**src/rtl/ctrl_scoreboard.sv**
```systemverilog
// Issue-side scoreboard: RAW/WAW/structural hazard checks, per-unit latency
// tracking and lowest-index arbitration onto one register-file write-back port.
//
// Per-unit state | meaning
// S_IDLE         | unit free, may accept an issue
// S_EXEC         | executing, r_cnt counts remaining cycles
// S_DONE         | result ready, waiting to win the write-back port
module ctrl_scoreboard #(
    parameter int NUM_FU = 4,
    parameter int LAT_W  = 4,
    parameter int FU_W   = $clog2(NUM_FU)
) (
    input  logic              clk,
    input  logic              rst_n,
    input  logic              flush,
    input  logic              iss_valid,
    input  logic [FU_W-1:0]   iss_fu,
    input  logic [4:0]        iss_rd,
    input  logic              iss_rd_we,
    input  logic [4:0]        iss_rs1,
    input  logic [4:0]        iss_rs2,
    input  logic              iss_rs1use,
    input  logic              iss_rs2use,
    input  logic [LAT_W-1:0]  iss_lat,
    output logic              iss_ready,
    output logic              stall_raw,
    output logic              stall_waw,
    output logic              stall_struct,
    output logic              wb_valid,
    output logic [FU_W-1:0]   wb_fu,
    output logic [4:0]        wb_rd,
    output logic              wb_we,
    output logic [NUM_FU-1:0] fu_busy
);

    typedef enum logic [1:0] {S_IDLE = 2'd0, S_EXEC = 2'd1, S_DONE = 2'd2} fu_state_e;

    fu_state_e        r_state [NUM_FU];
    logic [LAT_W-1:0] r_cnt   [NUM_FU];
    logic [4:0]       r_rd    [NUM_FU];
    logic             r_we    [NUM_FU];
    logic [31:0]      r_pending;

    fu_state_e        w_state_nx [NUM_FU];
    logic [LAT_W-1:0] w_cnt_nx   [NUM_FU];
    logic [4:0]       w_rd_nx    [NUM_FU];
    logic             w_we_nx    [NUM_FU];
    logic             w_fire_fu  [NUM_FU];
    logic [31:0]      w_pending_nx;

    logic             w_any_done;
    logic [FU_W-1:0]  w_win;
    logic [4:0]       w_win_rd;
    logic             w_win_we;
    logic             w_wb_clr;
    logic [31:0]      w_clr_mask;
    logic [31:0]      w_pend_eff;
    logic             w_fu_oor;
    logic             w_fire;
    logic [LAT_W-1:0] w_lat_m1;

    always_comb begin
        w_any_done = 1'b0;
        w_win      = '0;
        w_win_rd   = '0;
        w_win_we   = 1'b0;
        for (int i = NUM_FU - 1; i >= 0; i--) begin
            if (r_state[i] == S_DONE) begin
                w_any_done = 1'b1;
                w_win      = FU_W'(i);
                w_win_rd   = r_rd[i];
                w_win_we   = r_we[i];
            end
        end
    end

    assign wb_valid   = w_any_done & ~flush;
    assign wb_fu      = wb_valid ? w_win    : '0;
    assign wb_rd      = wb_valid ? w_win_rd : '0;
    assign wb_we      = wb_valid & w_win_we;
    assign w_wb_clr   = wb_valid & wb_we & (wb_rd != 5'd0);
    assign w_clr_mask = w_wb_clr ? (32'd1 << wb_rd) : 32'd0;
    // Same-cycle bypass: the register being written back is no longer a hazard.
    assign w_pend_eff = r_pending & ~w_clr_mask;

    assign stall_raw = (iss_rs1use & w_pend_eff[iss_rs1]) | (iss_rs2use & w_pend_eff[iss_rs2]);
    assign stall_waw = iss_rd_we & (iss_rd != 5'd0) & w_pend_eff[iss_rd];
    assign w_fu_oor  = (int'(iss_fu) >= NUM_FU);

    always_comb begin
        stall_struct = w_fu_oor;
        for (int i = 0; i < NUM_FU; i++) begin
            if ((iss_fu == FU_W'(i)) && (r_state[i] != S_IDLE) &&
                !(w_any_done && (w_win == FU_W'(i))))
                stall_struct = 1'b1;
        end
    end

    assign iss_ready = ~stall_raw & ~stall_waw & ~stall_struct & ~flush;
    assign w_fire    = iss_valid & iss_ready;
    assign w_lat_m1  = (iss_lat == '0) ? '0 : iss_lat - LAT_W'(1);

    always_comb begin
        for (int i = 0; i < NUM_FU; i++) begin
            w_fire_fu[i]  = w_fire && (iss_fu == FU_W'(i));
            w_state_nx[i] = r_state[i];
            w_cnt_nx[i]   = r_cnt[i];
            w_rd_nx[i]    = r_rd[i];
            w_we_nx[i]    = r_we[i];
            case (r_state[i])
                S_EXEC: begin
                    if (r_cnt[i] <= LAT_W'(1)) begin
                        w_state_nx[i] = S_DONE;
                        w_cnt_nx[i]   = '0;
                    end else begin
                        w_cnt_nx[i] = r_cnt[i] - LAT_W'(1);
                    end
                end
                S_DONE: begin
                    if (wb_valid && (w_win == FU_W'(i)))
                        w_state_nx[i] = S_IDLE;
                end
                default: w_state_nx[i] = r_state[i];
            endcase
            // The counter holds latency-1 and the unit leaves EXEC as it reaches
            // 1, so an op fired in cycle T is DONE in cycle T+L; L<=1 skips EXEC.
            if (w_fire_fu[i]) begin
                w_rd_nx[i] = iss_rd;
                w_we_nx[i] = iss_rd_we;
                if (w_lat_m1 == '0) begin
                    w_state_nx[i] = S_DONE;
                    w_cnt_nx[i]   = '0;
                end else begin
                    w_state_nx[i] = S_EXEC;
                    w_cnt_nx[i]   = w_lat_m1;
                end
            end
            if (flush) begin
                w_state_nx[i] = S_IDLE;
                w_cnt_nx[i]   = '0;
                w_rd_nx[i]    = '0;
                w_we_nx[i]    = 1'b0;
            end
        end
    end

    always_comb begin
        w_pending_nx = r_pending & ~w_clr_mask;
        if (w_fire && iss_rd_we && (iss_rd != 5'd0))
            w_pending_nx[iss_rd] = 1'b1;
        w_pending_nx[0] = 1'b0;
        if (flush)
            w_pending_nx = '0;
    end

    always_ff @(posedge clk or negedge rst_n) begin
        if (!rst_n) begin
            for (int i = 0; i < NUM_FU; i++) begin
                r_state[i] <= S_IDLE;
                r_cnt[i]   <= '0;
                r_rd[i]    <= '0;
                r_we[i]    <= 1'b0;
            end
            r_pending <= '0;
        end else begin
            for (int i = 0; i < NUM_FU; i++) begin
                r_state[i] <= w_state_nx[i];
                r_cnt[i]   <= w_cnt_nx[i];
                r_rd[i]    <= w_rd_nx[i];
                r_we[i]    <= w_we_nx[i];
            end
            r_pending <= w_pending_nx;
        end
    end

    always_comb begin
        fu_busy = '0;
        for (int i = 0; i < NUM_FU; i++)
            fu_busy[i] = (r_state[i] != S_IDLE);
    end

endmodule
```
**config.mk**
```make
export PLATFORM = asap7
export DESIGN_NAME = ctrl_scoreboard
export DESIGN_NICKNAME = d
export VERILOG_FILES = /design/src/rtl/ctrl_scoreboard.sv
export SDC_FILE = /design/constraint.sdc
export NUM_CORES = 1
export LEC_CHECK = 0
export BUFFER_PORTS_ARGS = -buffer_cell BUFx2_ASAP7_75t_R
export CORE_UTILIZATION = 50
export CORNER = BC
export DETAILED_ROUTE_END_ITERATION = 8
export PLACE_DENSITY = 0.7
export SYNTH_ARGS = -nofsm -noshare
export SYNTH_HDL_FRONTEND = slang
export SYNTH_SLANG_ARGS = --single-unit
export TNS_END_PERCENT = 50
```
**constraint.sdc**
```tcl
# times in ps, capacitances in fF
create_clock -name clk -period 1060 [get_ports clk]
set_input_delay 212 -clock clk [delete_from_list [all_inputs] [get_ports clk]]
set_output_delay 212 -clock clk [all_outputs]
set_load 3 [all_outputs]
```
==> results.py, run 1 <==
metrics = {
    "logic_synthesis": {
        "synth_seq_area_share_pct": 32.69,
        "synth_flop_cell": "DFFASRHQNx1_ASAP7_75t_R",
        "synthArstFlopShare_pct": 100.0,
        "synth.largest_area_cell": "DFFASRHQNx1_ASAP7_75t_R",
        "syn_avg_cell_area_um2": 0.1313,
        "netlist_area_um2": 91.62,
        "post-synth-top-area-fraction_pct": 32.69,
        "synth-warning-count": 1,
        "yosys.cell_types.count": 42,
        "ys_seq_elements": 79,
        "post_synth_main_area_contributors": "DFFASRHQNx1_ASAP7_75t_R 33%, OA211x2_ASAP7_75t_R 6.6%, NAND2x1_ASAP7_75t_R 5.3%",
        "synthCells": 698,
    },
    "pwr": {
        "static-leakage-power_nw": 48.30,
        "power-per-cell-area_nw_per_um2": 2355,
        "peak_vdd_ir_mv": 1.070,
    },
    "cts": {
        "postCtsResizedCells": 0,
        "cts_sinks": 79,
        "holdBufCountCts": 0,
        "clk-insertion-delay-late_ps": 50,
        "ctsLongestPathBuffers": 2,
        "htree_num_levels": 3,
        "clockRootBuffer": "BUFx4_ASAP7_75t_R",
        "clkSlewWorstSetupHoldPaths_ps": 19,
        "cts_setup_buffers": 0,
        "cts_tree": "done",
        "cts-buffers-inserted": 9,
    },
    "setup_path": {
        "r2r-start": "r_state[4]",
        "r2r_cells": 12,
        "max_stage_delay_cell_worst_path": "AND4x1_ASAP7_75t_R",
        "crit-reg2reg-capture": "r_cnt[14]",
        "worstPathCellList": "BUFx2 > BUFx3 > AO21x1 > INVx2 > AND4x1 > AOI211x1 > AO221x1 > OA211x2 > AO222x2 > AO33x2 > NOR2x1 > BUFx2",
        "endpoint_kind": "primary output",
        "critical_path_most_common_cell": "BUFx2_ASAP7_75t_R",
        "worst-endpoint-arrival_ps": 639,
        "slowest_delay_ps": 70,
        "critical_path.startpoint_type": "input pin",
        "critPathLaunch": "flush",
        "required_time_worst_endpoint_ps": 848,
        "r2r_slack_ps": 510,
        "crit_path_max_fanout": 37,
        "cp_class": "input pin to primary output",
    },
    "detailed_routing": {
        "drt-wirelength-per-cell_um": 2.622,
        "firstDrtPassIters": 6,
        "detailroute.via_count": 7610,
        "route.antenna.remaining_nets": 0,
        "detail_route.drc_violations": 0,
        "wirelength_routed_mm": 2.318,
        "drt_iter0_drc": 323,
        "via_per_inst": 8.609,
    },
    "placed_design": {
        "dp_slack_ps": 224.4,
        "detailed_place_hpwl_mm": 1.733,
        "gpl.final_weighted_congestion": 0.6505,
        "port-buffer-count": 44,
    },
    "grt": {
        "grt_pass1_wl_mm": 3.595,
        "track_usage_pct": 11.58,
        "number_of_global_route_vias_before_repair": 6616,
        "grt_start_max_net_pins": 49,
        "grt.overflow.total": 0,
    },
    "job": {
        "max-cap-violations": 0,
    },
    "sta": {
        "finalCritPeriodShare_pct": 80.27,
        "finalHoldWorstSlack_ps": 52.46,
        "finalHoldViolCount": 0,
        "setup_viol_count_final": 0,
        "worst_slew_margin_relative_to_its_limit_pct": 26.78,
        "final.min_clock_period_ps": 850.8,
        "timing_max_transition_violations_final": 0,
        "clock-skew-final_ps": 3.771,
        "max_clock_freq_mhz": 1175,
        "worst_slew_pin_slew_ps": 234.3,
        "setup_slack_ps": 209.2,
        "total_neg_setup_slack_ps": 0,
        "rsz0062_at_grt": "false",
    },
    "status": {
        "result_of_the_run": "finished clean",
    },
    "floorplanning": {
        "die_h_um": 15.54,
        "design.portCount": 45,
        "die_w_um": 15.54,
        "fp.coreArea_um2": 178.6,
        "rows": 49,
        "floorplan.die_area_um2": 241.4,
        "starting_density_of_the_core_pct": 51.30,
    },
    "cells_and_area": {
        "final_core_utilization_pct": 55.27,
        "final.fill_count": 948,
        "layout-drive-gt1-share_pct": 27.86,
        "syn2layout_area_growth_pct": 7.734,
        "finalNetCount": 809,
        "antenna-diode-count": 0,
    },
    "hold_path": {
        "hold_path_depth": 3,
        "holdCritPathClass": "flip-flop to flip-flop",
        "worstHoldStart": "r_pending[4]",
        "hold_end": "r_pending[4]",
    },
}
## power by group
group,total (mW),internal [mW],switching [mW]
registers,0.0727,0.0682,0.00450
clock network,0.0908,0.0490,0.0418
logic,0.0689,0.0237,0.0452
## flip-flops by register name, summed over array words and instances (netlist names)
register and cells:
r_cnt 16, r_state 8, r_rd 20, r_pending 31, r_we 4
## cell families (layout without fill, tap and decap cells)
family	after synthesis	in the layout	synth area share [%]
other	1	79	0.04774
DFF	79	79	32.69
buffers and inverters	123	133	8.673
and+or+nand+nor	242	242	24.27
AOI/OAI and AO/OA	253	253	34.33
## metrics by stage
stage	cell area [µm²]	cells	power (mW)
after floorplan	95.03	776	0.1314
after detailed placement	96.55	868	0.1428
after global routing	98.71	884	0.2392
final	98.71	884	0.2325
after global placement	96.55	868	0.1419
after CTS	98.71	884	0.2325
## synthesized netlist by cell type (all sizes together) (20+ instances only)
cell       number
OR3            48
OA211          52
OR4            20
DFFASRHQN      79
AND3           20
AO21           40
OR2            20
NOR2           23
AOI21          38
AND2           25
OA21           36
INV            71
BUF            52
NAND2          56
## how the worst max path moves through the flow
stage / endpoint / slack [ps] / depth (start not counted)
2_1_floorplan: iss_ready / 333 / 15
3_3_place_gp: iss_ready / 232 / 12
3_5_place_dp: iss_ready / 224 / 12
4_1_cts: iss_ready / 224 / 12
5_1_grt: iss_ready / 206 / 12
6_report: iss_ready / 209 / 12
## layer usage
| layer | wire, µm | global-route usage, % | vias up |
|---|---|---|---|
| M5 | 60 | 3.006 | 0 |
| M1 | - | - | 2662 |
| M2 | 822 | 28.91 | 4159 |
| M4 | 331 | 2.991 | 61 |
| M6 | 0 | 0 | 0 |
| M7 | 0 | 0.1173 | - |
| M3 | 1104 | 21.78 | 728 |
## layout make-up
class,count,area (µm²),share of cell area (%)
clock inverters,2,0.1895,0.1920
inverters,71,3.222,3.264
multi-input cells,495,53.68,54.39
well taps,98,2.858,2.895
repair buffers,46,3.383,3.427
clock buffers,14,1.968,1.994
flip-flops and latches,79,29.95,30.34
tie cells,79,3.455,3.501
## critical path: cells and delay by family
family	cells	cell delay, ps
compound gates	6	192
simple gates	2	100
buf+inv	4	95
## cell usage in the layout (no fill, tap or decap), types with 2 or more instances in the layout
master	n
DFFASRHQNx1_ASAP7_75t_R	79
TIEHIx1_ASAP7_75t_R	79
INVx1_ASAP7_75t_R	65
NAND2x1_ASAP7_75t_R	56
OA211x2_ASAP7_75t_R	52
OR3x1_ASAP7_75t_R	48
BUFx2_ASAP7_75t_R	44
AO21x1_ASAP7_75t_R	39
AOI21x1_ASAP7_75t_R	38
OA21x2_ASAP7_75t_R	36
AND2x2_ASAP7_75t_R	24
NOR2x1_ASAP7_75t_R	23
OR4x1_ASAP7_75t_R	20
AND3x1_ASAP7_75t_R	20
OR2x2_ASAP7_75t_R	20
AOI211x1_ASAP7_75t_R	18
OAI22x1_ASAP7_75t_R	15
AND4x1_ASAP7_75t_R	14
AO221x1_ASAP7_75t_R	13
AND5x1_ASAP7_75t_R	11
BUFx4_ASAP7_75t_R	9
OAI21x1_ASAP7_75t_R	8
AOI221x1_ASAP7_75t_R	6
OA22x2_ASAP7_75t_R	5
AOI22x1_ASAP7_75t_R	4
INVx2_ASAP7_75t_R	4
OR5x1_ASAP7_75t_R	4
AO22x1_ASAP7_75t_R	3
OA33x2_ASAP7_75t_R	3
AO32x1_ASAP7_75t_R	3
BUFx12_ASAP7_75t_R	3
INVx3_ASAP7_75t_R	2
AO31x2_ASAP7_75t_R	2
OA221x2_ASAP7_75t_R	2
AO222x2_ASAP7_75t_R	2
BUFx8_ASAP7_75t_R	2
BUFx3_ASAP7_75t_R	2
Note: power is estimated with default switching activity, not from simulation.
==> run 2: changes to the inputs <==
clock period = 880 ps   (was 1060 ps; I/O delays follow)
==> run 2 against run 1 <==
Compared with the run above:
- die area stayed put
- clock-buffer cell count is the same
- first-iteration DRC count down 4.0%
- register-to-register slack lost 190 ps
- combinational power up 21%
- cell count decreased by 0.11%
- final area is 0.21% lower
- utilization down 0.11 points
- critical endpoint unchanged
- via count about the same
- global-route usage up 0.11 points
- wire length up 1.6%
- highest routed layer unchanged
- critical path depth down 1
==> results.py, run 2 (same netlist as run 1, synthesis figures left out) <==
metrics = {
    "sta": {
        "rsz0062_at_grt": "false",
        "setup_slack_ps": 165.0,
        "total_neg_setup_slack_ps": 0,
        "final.min_clock_period_ps": 715.0,
        "max_clock_freq_mhz": 1399,
        "setup_viol_count_final": 0,
        "timing_max_transition_violations_final": 0,
        "clock-skew-final_ps": 4.599,
        "finalHoldWorstSlack_ps": 52.45,
        "finalHoldViolCount": 0,
        "worst_slew_margin_relative_to_its_limit_pct": 28.79,
        "finalCritPeriodShare_pct": 81.25,
        "worst_slew_pin_slew_ps": 227.9,
    },
    "cells_and_area": {
        "finalNetCount": 809,
        "top_library_cells_by_usage_in_the_layout_fill_and_taps_aside": "79 x DFFASRHQNx1_ASAP7_75t_R, 79 x TIEHIx1_ASAP7_75t_R, 65 x INVx1_ASAP7_75t_R, 56 x NAND2x1_ASAP7_75t_R, 52 x OA211x2_ASAP7_75t_R",
        "design_area_um2": 98.50,
        "largest_register_ffs": 31,
        "antenna-diode-count": 0,
        "registers.top_by_ff_count": "r_pending",
        "syn2layout_area_growth_pct": 7.511,
        "layout-drive-gt1-share_pct": 27.77,
        "top_regs": "r_pending: 31 flops, r_rd: 20 flops, r_cnt: 16 flops",
    },
    "status": {
        "result_of_the_run": "finished clean",
    },
    "detailed_routing": {
        "route.antenna.remaining_nets": 0,
        "firstDrtPassIters": 4,
        "wirelength_routed_mm": 2.355,
        "drt_iter0_drc": 310,
        "detail_route.drc_violations": 0,
        "via_per_inst": 8.624,
        "detailroute.via_count": 7615,
        "drt-wirelength-per-cell_um": 2.667,
    },
    "setup_path": {
        "critical_path_most_common_cell": "BUFx2_ASAP7_75t_R",
        "worstPathCellList": "BUFx2 > AO21x1 > INVx2 > AND4x1 > AOI211x1 > OR4x1 > AO222x2 > OR3x1 > OA31x2 > NOR2x1 > BUFx2",
        "r2r_slack_ps": 323,
        "required_time_worst_endpoint_ps": 704,
        "endpoint_kind": "primary output",
        "crit-reg2reg-capture": "r_cnt[3]",
        "worst-endpoint-arrival_ps": 539,
        "r2r-start": "r_state[4]",
        "slowest_delay_ps": 74,
        "cp_class": "input pin to primary output",
        "r2r_cells": 12,
        "crit_path_max_fanout": 19,
        "max_stage_delay_cell_worst_path": "AND4x1_ASAP7_75t_R",
        "critical_path.startpoint_type": "input pin",
    },
    "grt": {
        "track_usage_pct": 11.68,
        "grt.overflow.total": 0,
        "grt_pass1_wl_mm": 3.610,
        "grt_start_max_net_pins": 49,
        "number_of_global_route_vias_before_repair": 6737,
    },
    "cts": {
        "clk-insertion-delay-late_ps": 50,
        "htree_num_levels": 3,
        "postCtsResizedCells": 0,
        "cts_setup_buffers": 0,
        "holdBufCountCts": 0,
        "cts_sinks": 79,
        "ctsLongestPathBuffers": 2,
        "clockRootBuffer": "BUFx4_ASAP7_75t_R",
        "cts-buffers-inserted": 9,
        "cts_tree": "done",
        "clkSlewWorstSetupHoldPaths_ps": 17,
    },
    "hold_path": {
        "holdCritPathClass": "flip-flop to flip-flop",
        "hold_path_depth": 3,
        "hold_end": "r_pending[4]",
        "worstHoldStart": "r_pending[4]",
    },
    "floorplanning": {
        "rows": 49,
        "die_h_um": 15.54,
        "floorplan.die_area_um2": 241.4,
        "die_w_um": 15.54,
        "fp.coreArea_um2": 178.6,
        "design.portCount": 45,
        "starting_density_of_the_core_pct": 51.30,
    },
    "pwr": {
        "fin_total_pwr_mw": 0.2729,
        "power-per-cell-area_nw_per_um2": 2771,
        "int_pwr_mw": 0.1652,
        "static-leakage-power_nw": 48.11,
        "combinationalPowerShare_pct": 30.7,
        "register_share_of_total_power_pct": 32.1,
        "swShare_pct": 39.45,
        "peak_vdd_ir_mv": 1.182,
        "total_switching_power_mw": 0.1077,
        "clockPowerShare_pct": 37.2,
    },
    "placed_design": {
        "gpl.final_weighted_congestion": 0.6396,
        "dp_slack_ps": 171.4,
        "place_area_um2": 96.55,
        "detailed_place_hpwl_mm": 1.731,
        "port-buffer-count": 44,
    },
    "job": {
        "max-cap-violations": 0,
    },
}
## run 2: changes by cell type in the layout (fill, tap and decap cells not counted)
cell | previous run | this run
BUFx2_ASAP7_75t_R | 44 | 45
BUFx8_ASAP7_75t_R | 2 | 1
INVx5_ASAP7_75t_R | 1 | 0
## run 2: worst max-delay path by stage
stage,start,to,slack (ps)
floorplan,flush,iss_ready,225
detailed placement,flush,iss_ready,171
global placement,flush,iss_ready,183
global route,flush,iss_ready,153
finish,flush,iss_ready,165
CTS,flush,iss_ready,172
## run 2: cell type report
class	count	area, µm²
Clock inverter	1	0.08748
Sequential cell	79	29.95
Fill cell	973	80.10
Tap cell	98	2.858
Timing Repair Buffer	46	3.383
Inverter	71	3.222
Clock buffer	14	1.866
Multi-Input combinational cell	495	53.68
Tie cell	79	3.455
## run 2: per-layer routing
| metal | track usage (%) | routed length (µm) |
|---|---|---|
| M2 | 28.69 | 854 |
| M3 | 21.61 | 1088 |
| M4 | 3.734 | 323 |
| M5 | 3.409 | 87 |
| M6 | 0 | 0 |
| M7 | 0 | 0 |
## run 2: critical path, delay by kind of cell
family / cells / cell delay (ps)
AND/OR/NAND/NOR: 4 / 159
AO/OA/AOI/OAI: 4 / 121
buffers and inverters: 3 / 72
## run 2: power by group through the flow
| stage | registers, mW | clock network (mW) | logic [mW] |
|---|---|---|---|
| after detailed placement | 0.0901 | 0 | 0.0824 |
| after global placement | 0.0899 | 0 | 0.0817 |
| after CTS | 0.0877 | 0.102 | 0.0827 |
| after global routing | 0.0879 | 0.107 | 0.0870 |
| after floorplan | 0.0887 | 0 | 0.0696 |
| final | 0.0877 | 0.101 | 0.0837 |
## run 2: per-stage QoR
step,instances,utilization [%]
finish,883,55.15
floorplan,776,-
detailed placement,868,54.06
global route,883,55.15
global placement,868,54.06
CTS,883,55.15
